<file path="src/rtl/box_top.sv">
// Lab fabric top: a debounced active-low push button toggles an LED pattern between
// a binary up-count and a one-hot rotate, both advancing on a prescaled tick.
module box_top #(
    parameter int unsigned DEBOUNCE_CYCLES = 1000,
    parameter int unsigned TICK_DIV        = 5000,
    parameter int unsigned LED_W           = 8
) (
    input  logic             CLK,
    input  logic             RST,
    input  logic             PB_SW,
    output logic [LED_W-1:0] LED
);

    localparam int unsigned DB_W  = $clog2(DEBOUNCE_CYCLES);
    localparam int unsigned DIV_W = $clog2(TICK_DIV);
    localparam logic [DB_W-1:0]  DB_LAST  = DB_W'(DEBOUNCE_CYCLES - 1);
    localparam logic [DIV_W-1:0] DIV_LAST = DIV_W'(TICK_DIV - 1);

    logic             r_sync1;
    logic             r_sync2;
    logic             r_db;
    logic             r_db_prev;
    logic             r_mode;
    logic [DB_W-1:0]  r_db_cnt;
    logic [DIV_W-1:0] r_presc;
    logic [LED_W-1:0] r_led;
    logic             w_press;
    logic             w_tick;

    // Press is the debounced 1->0 transition; releases are ignored.
    assign w_press = r_db_prev & ~r_db;
    assign w_tick  = (r_presc == DIV_LAST);
    assign LED     = r_led;

    always_ff @(posedge CLK) begin
        if (RST) begin
            r_sync1   <= 1'b1;
            r_sync2   <= 1'b1;
            r_db      <= 1'b1;
            r_db_prev <= 1'b1;
            r_db_cnt  <= '0;
            r_presc   <= '0;
            r_mode    <= 1'b0;
            r_led     <= '0;
        end else begin
            r_sync1   <= PB_SW;
            r_sync2   <= r_sync1;
            r_db_prev <= r_db;

            if (r_sync2 == r_db) begin
                r_db_cnt <= '0;
            end else if (r_db_cnt == DB_LAST) begin
                r_db     <= r_sync2;
                r_db_cnt <= '0;
            end else begin
                r_db_cnt <= r_db_cnt + DB_W'(1);
            end

            r_presc <= w_tick ? '0 : r_presc + DIV_W'(1);

            // A press overrides a coincident tick.
            if (w_press) begin
                r_mode <= ~r_mode;
                r_led  <= r_mode ? '0 : LED_W'(1);
            end else if (w_tick) begin
                r_led <= r_mode ? {r_led[LED_W-2:0], r_led[LED_W-1]} : r_led + LED_W'(1);
            end
        end
    end

endmodule

</file>
<file path="config.mk">
export PLATFORM = ihp-sg13g2
export DESIGN_NAME = box_top
export DESIGN_NICKNAME = d
export VERILOG_FILES = /design/src/rtl/box_top.sv
export SDC_FILE = /design/constraint.sdc
export NUM_CORES = 1
export LEC_CHECK = 0
export BUFFER_PORTS_ARGS = -buffer_cell sg13g2_buf_1
export CELL_PAD_IN_SITES_DETAIL_PLACEMENT = 0
export CELL_PAD_IN_SITES_GLOBAL_PLACEMENT = 1
export CORE_UTILIZATION = 49
export CTS_CLUSTER_SIZE = 4
export DETAILED_ROUTE_END_ITERATION = 8
export GPL_ROUTABILITY_DRIVEN = 0
export GPL_TIMING_DRIVEN = 0
export PLACE_DENSITY = 0.78
export SLEW_MARGIN = 20
export SYNTH_ARGS = -nofsm -noshare
export SYNTH_HDL_FRONTEND = slang
export SYNTH_SLANG_ARGS = --single-unit
</file>
<file path="constraint.sdc">
create_clock -name CLK -period 1.4 [get_ports CLK]
set_input_delay 0.07 -clock CLK [delete_from_list [all_inputs] [get_ports CLK]]
set_output_delay 0.07 -clock CLK [all_outputs]
set_load 0.01 [all_outputs]
</file>
After elaboration in Yosys (flattened, before gate mapping)
Cells that the tools add are included.
Storage, ports and cells
  register bits after elaboration: 36
  output and inout port bits: 8
  logic and storage cells: 26
Operators by class
  add/sub/neg operators: 3
  equality and inequality tests: 3
  mux-type cells: 4
  bitwise operators: 4
  reduce and logical (&&, ||, !) cells: 4
Operators with widths (count)
  $mux 8: 3
  $add 13x1->13 const B: 1
  $eq 13x13->1 const B: 1
  $add 10x1->10 const B: 1
  $eq 10x10->1 const B: 1
  $add 8x1->8 const B: 1
  $not 1->1: 3
  $reduce_or 3->1: 1
  $reduce_and 2->1: 1
  $reduce_bool 2->1: 1
  $reduce_or 2->1: 1
  $and 1x1->1: 1
  $eq 1x1->1: 1
  $mux 1: 1

Longest topological paths before layout
Gate-level depths: netlist of the first run.
  depth after elaboration: 4
  depth in mapped cells: 6
  gate-level depth less buffers: 5

Worst setup path after synthesis of the first run
No wires, ideal clock.
  path kind: register -> register
  from: register r_presc[7]
  to: register r_led[6], in the netlist LED[6]
  library setup time: 0.126 ns
  arrival time: 0.916 ns
  data required time: 1.274 ns
  slack: 0.357 ns
  cell stages (with the launch flop): 7
  buffers on the path: 1
  cell sequence: dfrbpq_1 -> and3_2 -> and4_1 -> and2_2 -> buf_8 -> mux2_1 -> a21oi_2
On the way
  word-level cells in the longest chain between the ends: 2
RTL lines
  start, declared: RTL line 25  | logic [DIV_W-1:0] r_presc;
  start signal, assigned: RTL line 59  | r_presc <= w_tick ? '0 : r_presc + DIV_W'(1);
  $eq 13x13->1: RTL line 32  | assign w_tick = (r_presc == DIV_LAST);
  $reduce_bool 2->1 (no line)
  end signal, assigned: RTL line 64  | r_led <= r_mode ? '0 : LED_W'(1);
  end signal, assigned: RTL line 66  | r_led <= r_mode ? {r_led[LED_W-2:0], r_led[LED_W-1]} : r_led + LED_W'(1);
  end, declared: RTL line 26  | logic [LED_W-1:0] r_led;
No other way between the ends.
A chain may end at the register's enable or synchronous reset.

Worst setup path after layout of the first run
Same ends and word-level chain as after synthesis.

==> metrics.cfg, run 1 <==
[timing]
rsz0062_at_grt = no
maxSlewViolCount = 0
slew_headroom = 0.911
finalHoldWorstSlack_ns = 0.0129
tightest_slew_ns = 0.223
max_freq_mhz = 798
finalCritPeriodShare = 0.895
setup_tns_ns = 0
finalClockSkew_ns = 0.00857
fanout_violations = 0
layout_min_cycle_time_ns = 1.25
fin_ws_ns = 0.147
hold_violations = 0
setup_viol = 0

[synth]
synth_mux_area_frac = 0.0172
synth_area_mm2 = 0.00326
synth_seq_area_share = 0.540
yosys.area_share.xor_xnor = 0.102
synth_cell_types = 32
synthCells = 183
ys_warn_count = 1
synth_comb_area_leader = simple AND/OR/NAND/NOR gates
synth_compound_area_frac = 0.0739
synth-seq-cells = 36
synthSimpleGateAreaFrac = 0.233
avgSynthCellArea_um2 = 17.8

[critical_path]
r2r_end = LED[6]$_SDFFE_PP0P_
timing.rr.start = r_presc[7]$_SDFF_PP0_
path_cells = and3_2 > and4_1 > and2_2 > buf_8 > buf_2 > mux2_1 > a21oi_2
startpoint_type = flip-flop
critPathArrivalTime_ns = 1.35
worstPathMaxFanout = 8
cp-end-kind = flip-flop
required_ns = 1.50
crit_path_end = LED[6]$_SDFFE_PP0P_
cp_top_family = simple AND/OR/NAND/NOR gates
crit_slowest_cell = dfrbpq_1
worst-path-buf-inv = 2
cp_num_cells = 7
cp_slowest_stage_delay_ns = 0.21
reg2reg_slack_ns = 0.15
cp-startpoint = r_presc[7]$_SDFF_PP0_
crit_type = reg2reg
r2r_cells = 7

[global_route]
grt_start_max_net_pins = 9
antenna_found_initial = 0
grt_usage = 0.0493
grt_pass1_wl_mm = 7.45
grt_pass1_vias = 1310
overflow = 0

[clock_tree]
worstSkewPairLatency_ns = 0.22
cts_max_path_buffers = 2
cts_tree = built
clkSlewWorstSetupHoldPaths_ns = 0.05
cts.htree.levels = 3
cts_inserted_buffers = 9
clock_sinks = 36
post-cts-setup-buffer-count = 0
cts_root_buffer = buf_4

[drt]
wl_per_cell_um = 17.8
vias = 1299
dr.pass1.iters = 4
first_iter_violations = 75
drc = 0
totalWireLength_mm = 4.39
vias_per_cell = 5.26
antenna_left = 0

[layout]
drive_above_1_share = 0.0810
fillCellCount = 343
stdcell_count = 247
area_growth_pct = 16.5
post-route-util = 0.590
multi_input_comb_area_mm2 = 0.00140
nNetsFinal = 248
antenna_cells = 0
mostFrequentLayoutCells = dfrbpq_1 (36), tiehi (36), nor2_1 (30)
seqCellArea_mm2 = 0.00176
design_area_mm2 = 0.00380

[floorplanning]
die_h_um = 117
n_tap_cell = 0
start_util = 0.507
core_mm2 = 0.00644
rows = 21
fp.dieW_um = 117
io_pins = 11
die_area_mm2 = 0.0136

[placed_design]
placed_cells = 233
port_buffers = 9
hpwlAfterDp_mm = 3.30
dpl_cell_area_mm2 = 0.00363
pre_cts_slack_ns = 0.104

[power]
powerDensity_mw_per_mm2 = 502
p_total_mw = 1.91
max-vdd-ir-drop_v = 0.00344
leakagePower_nw = 181

[worst_hold_path]
hold_class = in2reg
hold_depth = 2

[run]
drv_cap = 0

[outcome]
status = finished clean

sequential cells by signal, summed over array words and instances (netlist names):
name and cells:
r_mode 1, LED 8, r_sync2 1, r_db_cnt 10, r_db 1, r_db_prev 1, r_presc 13, r_sync1 1
Yosys cell counts, drive strengths merged:
cell type  number  area share
a21o            1      0.0039
nand4           5       0.017
xor2           11       0.049
nand3b          1      0.0039
or4             1      0.0044
mux2            3       0.017
and2            9       0.026
dfrbpq         36        0.54
nand3          12       0.033
and3            4       0.016
nor2           31       0.070
nand2b          4       0.013
and4            3       0.013
tiehi           1      0.0022
buf             4       0.021
or2             4       0.011
nor2b           2      0.0056
nand2           8       0.018
a21oi          11       0.032
a22oi           3       0.010
o21ai          10       0.028
inv             6       0.010
nor3            1      0.0028
xnor2          12       0.053
report_power, final:
part	internal (mW)	switching [mW]	total [mW]
clock network	0.244	0.233	0.477
logic	0.0136	0.0238	0.0374
registers	1.39	0.00598	1.39
how the worst min path moves through the flow:
stage | from | endpoint | slack, ns
final | PB_SW | r_sync1$_SDFF_PP1_ | 0.01
after global routing | PB_SW | r_sync1$_SDFF_PP1_ | 0.001
after CTS | PB_SW | r_sync1$_SDFF_PP1_ | 0.005
after detailed placement | RST | LED[0]$_SDFFE_PP0P_ | 0.21
after global placement | PB_SW | r_sync1$_SDFF_PP1_ | 0.24
after floorplan | PB_SW | r_sync1$_SDFF_PP1_ | 0.18
area by class of cell:
class | count | share of cell area
Clock buffer | 9 | 0.0344
Clock inverter | 4 | 0.00573
Multi-Input combinational cell | 136 | 0.367
Buffer | 4 | 0.0181
Sequential cell | 36 | 0.464
Timing Repair Buffer | 16 | 0.0334
Tie cell | 36 | 0.0687
Inverter | 6 | 0.00859
worst register-to-register path: stages, from the launching register on:
cell      delay (ns)
dfrbpq_1        0.21
and3_2          0.17
and4_1          0.19
and2_2          0.13
buf_8           0.08
buf_2           0.12
mux2_1          0.19
a21oi_2         0.05
repair_timing:
action / 4_1_cts / 5_1_grt
endpoints found under the setup margin: 0 / 5
hold buffers: 1 / 0
endpoints found under the hold margin: 2 / 0
resized for setup: 0 / 2
kinds of logic after synthesis:
| kind of cell | after synthesis |
|---|---|
| and+or+nand+nor | 85 |
| DFF | 36 |
| AOI/OAI and AO/OA | 25 |
| xor gates and xnor gates | 23 |
| buffers and inverters | 10 |
| muxes | 3 |
| other | 1 |
metal layers:
metal | global-route usage | up-vias | part of all wire | routed length (um)
Metal2 | 0.130 | 546 | 0.56 | 2470
Metal5 | 0 | - | 0 | 0
Metal3 | 0.0744 | 20 | 0.43 | 1880
Metal4 | 0 | 0 | 0.0096 | 42
Metal1 | - | 733 | - | -
(Power assumes the default switching activity.)
==> run 2, diff against run 1 <==
==> config.mk (replaced) <==
export PLATFORM = ihp-sg13g2
export DESIGN_NAME = box_top
export DESIGN_NICKNAME = d
export VERILOG_FILES = /design/src/rtl/box_top.sv
export SDC_FILE = /design/constraint.sdc
export NUM_CORES = 1
export LEC_CHECK = 0
export CELL_PAD_IN_SITES_DETAIL_PLACEMENT = 0
export CELL_PAD_IN_SITES_GLOBAL_PLACEMENT = 1
export CORE_MARGIN = 22
export CORE_UTILIZATION = 50
export CTS_CLUSTER_SIZE = 4
export DETAILED_ROUTE_END_ITERATION = 8
export DONT_BUFFER_PORTS = 1
export GPL_ROUTABILITY_DRIVEN = 0
export GPL_TIMING_DRIVEN = 0
export PLACE_DENSITY = 0.77
export SLEW_MARGIN = 20
export SYNTH_ARGS = -nofsm -noshare
export SYNTH_HDL_FRONTEND = slang
export SYNTH_SLANG_ARGS = --single-unit
==> run 2 against run 1 <==
Compared with the run above:
- register-to-register slack about the same
- sequential power about the same
- wire length about the same
- first-iteration DRC count down 68%
- design area down 1.5%
- power up 0.25%
- count of clock-buffer cells in the layout unchanged
- setup slack worse by 0.0051 ns
- hold slack better by 0.28 ns
- combinational power up 5.6%
==> metrics.cfg, run 2 (synthesis gave the netlist of run 1 again) <==
[outcome]
status = finished clean  ; unchanged

[power]
leakagePower_nw = 179  ; was 181 nW
p_clk_frac = 0.251  ; was 0.250
max-vdd-ir-drop_v = 0.00222  ; was 0.00344 V
p_comb_frac = 0.021  ; was 0.020
powerDensity_mw_per_mm2 = 511  ; was 502 mW/mm^2
p_int_mw = 1.65  ; was 1.64 mW
pwr-share-seq = 0.728  ; was 0.730
p_sw_mw = 0.267  ; was 0.263 mW
switching_share = 0.140  ; was 0.138

[floorplanning]
n_tap_cell = 0  ; unchanged
start_util = 0.510  ; was 0.507
die_h_um = 125  ; was 117 um
io_pins = 11  ; unchanged
core_mm2 = 0.00640  ; was 0.00644 mm^2
fp.dieW_um = 125  ; was 117 um
die_area_mm2 = 0.0156  ; was 0.0136 mm^2
rows = 21  ; unchanged

[critical_path]
cp-end-kind = flip-flop  ; unchanged
worstPathMaxFanout = 8  ; unchanged
crit_type = reg2reg  ; unchanged
startpoint_type = flip-flop  ; unchanged
cp_slowest_stage_delay_ns = 0.21  ; about the same
path_cells = and3_2 > and4_1 > and2_2 > buf_8 > buf_2 > mux2_1 > a21oi_2  ; unchanged
cp_top_family = simple AND/OR/NAND/NOR gates  ; unchanged
required_ns = 1.49  ; was 1.50 ns
critPathArrivalTime_ns = 1.35  ; about the same
worst-path-buf-inv = 2  ; unchanged
crit_slowest_cell = dfrbpq_1  ; unchanged

[timing]
hold_violations = 0  ; unchanged
finalClockSkew_ns = 0.00348  ; was 0.00857 ns
tightest_slew_ns = 0.227  ; was 0.223 ns
fin_ws_ns = 0.142  ; was 0.147 ns
rsz0062_at_grt = no  ; unchanged
max_freq_mhz = 795  ; was 798 MHz
layout_min_cycle_time_ns = 1.26  ; was 1.25 ns
setup_viol = 0  ; unchanged
slew_headroom = 0.910  ; was 0.911
setup_tns_ns = 0  ; unchanged
maxSlewViolCount = 0  ; unchanged
finalCritPeriodShare = 0.898  ; was 0.895
fanout_violations = 0  ; unchanged

[clock_tree]
cts.htree.levels = 3  ; unchanged
worstSkewPairLatency_ns = 0.22  ; about the same
cts_tree = built  ; unchanged
cts_max_path_buffers = 2  ; unchanged
clkSlewWorstSetupHoldPaths_ns = 0.04  ; was 0.05 ns
cts_root_buffer = buf_4  ; unchanged
post-cts-setup-buffer-count = 0  ; unchanged
cts_inserted_buffers = 9  ; unchanged
clock_sinks = 36  ; unchanged

[global_route]
antenna_found_initial = 0  ; unchanged
grt_start_max_net_pins = 10  ; was 9
grt_pass1_vias = 1297  ; was 1310
grt_usage = 0.0431  ; was 0.0493
grt_pass1_wl_mm = 7.33  ; was 7.45 mm
overflow = 0  ; unchanged

[drt]
first_iter_violations = 24  ; was 75
vias_per_cell = 5.39  ; was 5.26
dr.pass1.iters = 5  ; was 4
vias = 1283  ; was 1299
wl_metal3_mm = 1.83  ; was 1.88 mm
drt-metal2-wl_mm = 2.49  ; was 2.47 mm
antenna_left = 0  ; unchanged
totalWireLength_mm = 4.39  ; about the same
drc = 0  ; unchanged
wl_metal4_um = 47  ; was 42 um
wl_per_cell_um = 18.4  ; was 17.8 um

[placed_design]
pre_cts_slack_ns = 0.0954  ; was 0.104 ns
hpwlAfterDp_mm = 3.20  ; was 3.30 mm
port_buffers = 0  ; was 9
dpl_cell_area_mm2 = 0.00355  ; was 0.00363 mm^2

[layout]
nNetsFinal = 239  ; was 248
antenna_cells = 0  ; unchanged
mostFrequentLayoutCells = dfrbpq_1 (36), tiehi (36), nor2_1 (30)  ; unchanged
area_growth_pct = 14.7  ; was 16.5%
post-route-util = 0.585  ; was 0.590
largest_register_ff_count = 13  ; unchanged
design_area_mm2 = 0.00374  ; was 0.00380 mm^2
drive_above_1_share = 0.0840  ; was 0.0810
regMostFlops = r_presc  ; unchanged
fillCellCount = 354  ; was 343

[run]
drv_cap = 0  ; unchanged

[worst_hold_path]
hold_class = reg2reg  ; was in2reg

[run 2: routing by layer]
metal / vias up / global-route usage / part of all wire
Metal1: 718 / - / -
Metal2: 539 / 0.109 / 0.57
Metal3: 22 / 0.0680 / 0.42
Metal4: 4 / 0 / 0.011
Metal5: - / 0 / 0.0039
[run 2: worst reg2reg max path: cells and delay by family (launching register included)]
kind	cells	stage delay (ns)
AND/OR/NAND/NOR	3	0.48
flip-flops	1	0.21
buffers and inverters	2	0.20
multiplexers	1	0.19
AO/OA/AOI/OAI	1	0.06
[run 2: area by class of cell]
type	count	area, um^2	share of cell area
clock buffers	9	131	0.0349
multi-input cells	136	1400	0.373
inverters	6	32.7	0.00872
tie cells	36	261	0.0698
flip-flops and latches	36	1760	0.471
repair buffers	7	70.8	0.0189
clock inverters	4	21.8	0.00581
plain buffers	4	68.9	0.0184
[run 2: metrics by stage]
step	total power [mW]	hold WS (ns)	std cells
after CTS	1.93	0.300	238
after global placement	1.44	0.176	218
final	1.91	0.292	238
after detailed placement	1.44	0.178	223
after global routing	1.98	0.292	238
after floorplan	1.44	0.175	218
[run 2: power by group through the flow]
stage,clock (mW),sequential [mW],combinational [mW]
after floorplan,0,1.41,0.0279
after global placement,0,1.41,0.0324
after detailed placement,0,1.41,0.0349
after CTS,0.505,1.39,0.0386
after global routing,0.543,1.39,0.0456
final,0.480,1.39,0.0395
[run 2: final timing paths]
path | from | to | slack (ns) | cells past startpoint
min reg2reg | r_sync1$_SDFF_PP1_ | r_sync2$_SDFF_PP1_ | 0.29 | 1
min | r_sync1$_SDFF_PP1_ | r_sync2$_SDFF_PP1_ | 0.29 | 1
max reg2reg | r_presc[7]$_SDFF_PP0_ | LED[6]$_SDFFE_PP0P_ | 0.14 | 7
max | r_presc[7]$_SDFF_PP0_ | LED[6]$_SDFFE_PP0P_ | 0.14 | 7
[run 2: timing repair]
| action | CTS | global route |
|---|---|---|
| resized for setup | 0 | 2 |
| hold buffers | 2 | 0 |
| setup endpoints to repair | 0 | 9 |
| hold endpoints to repair | 3 | 0 |
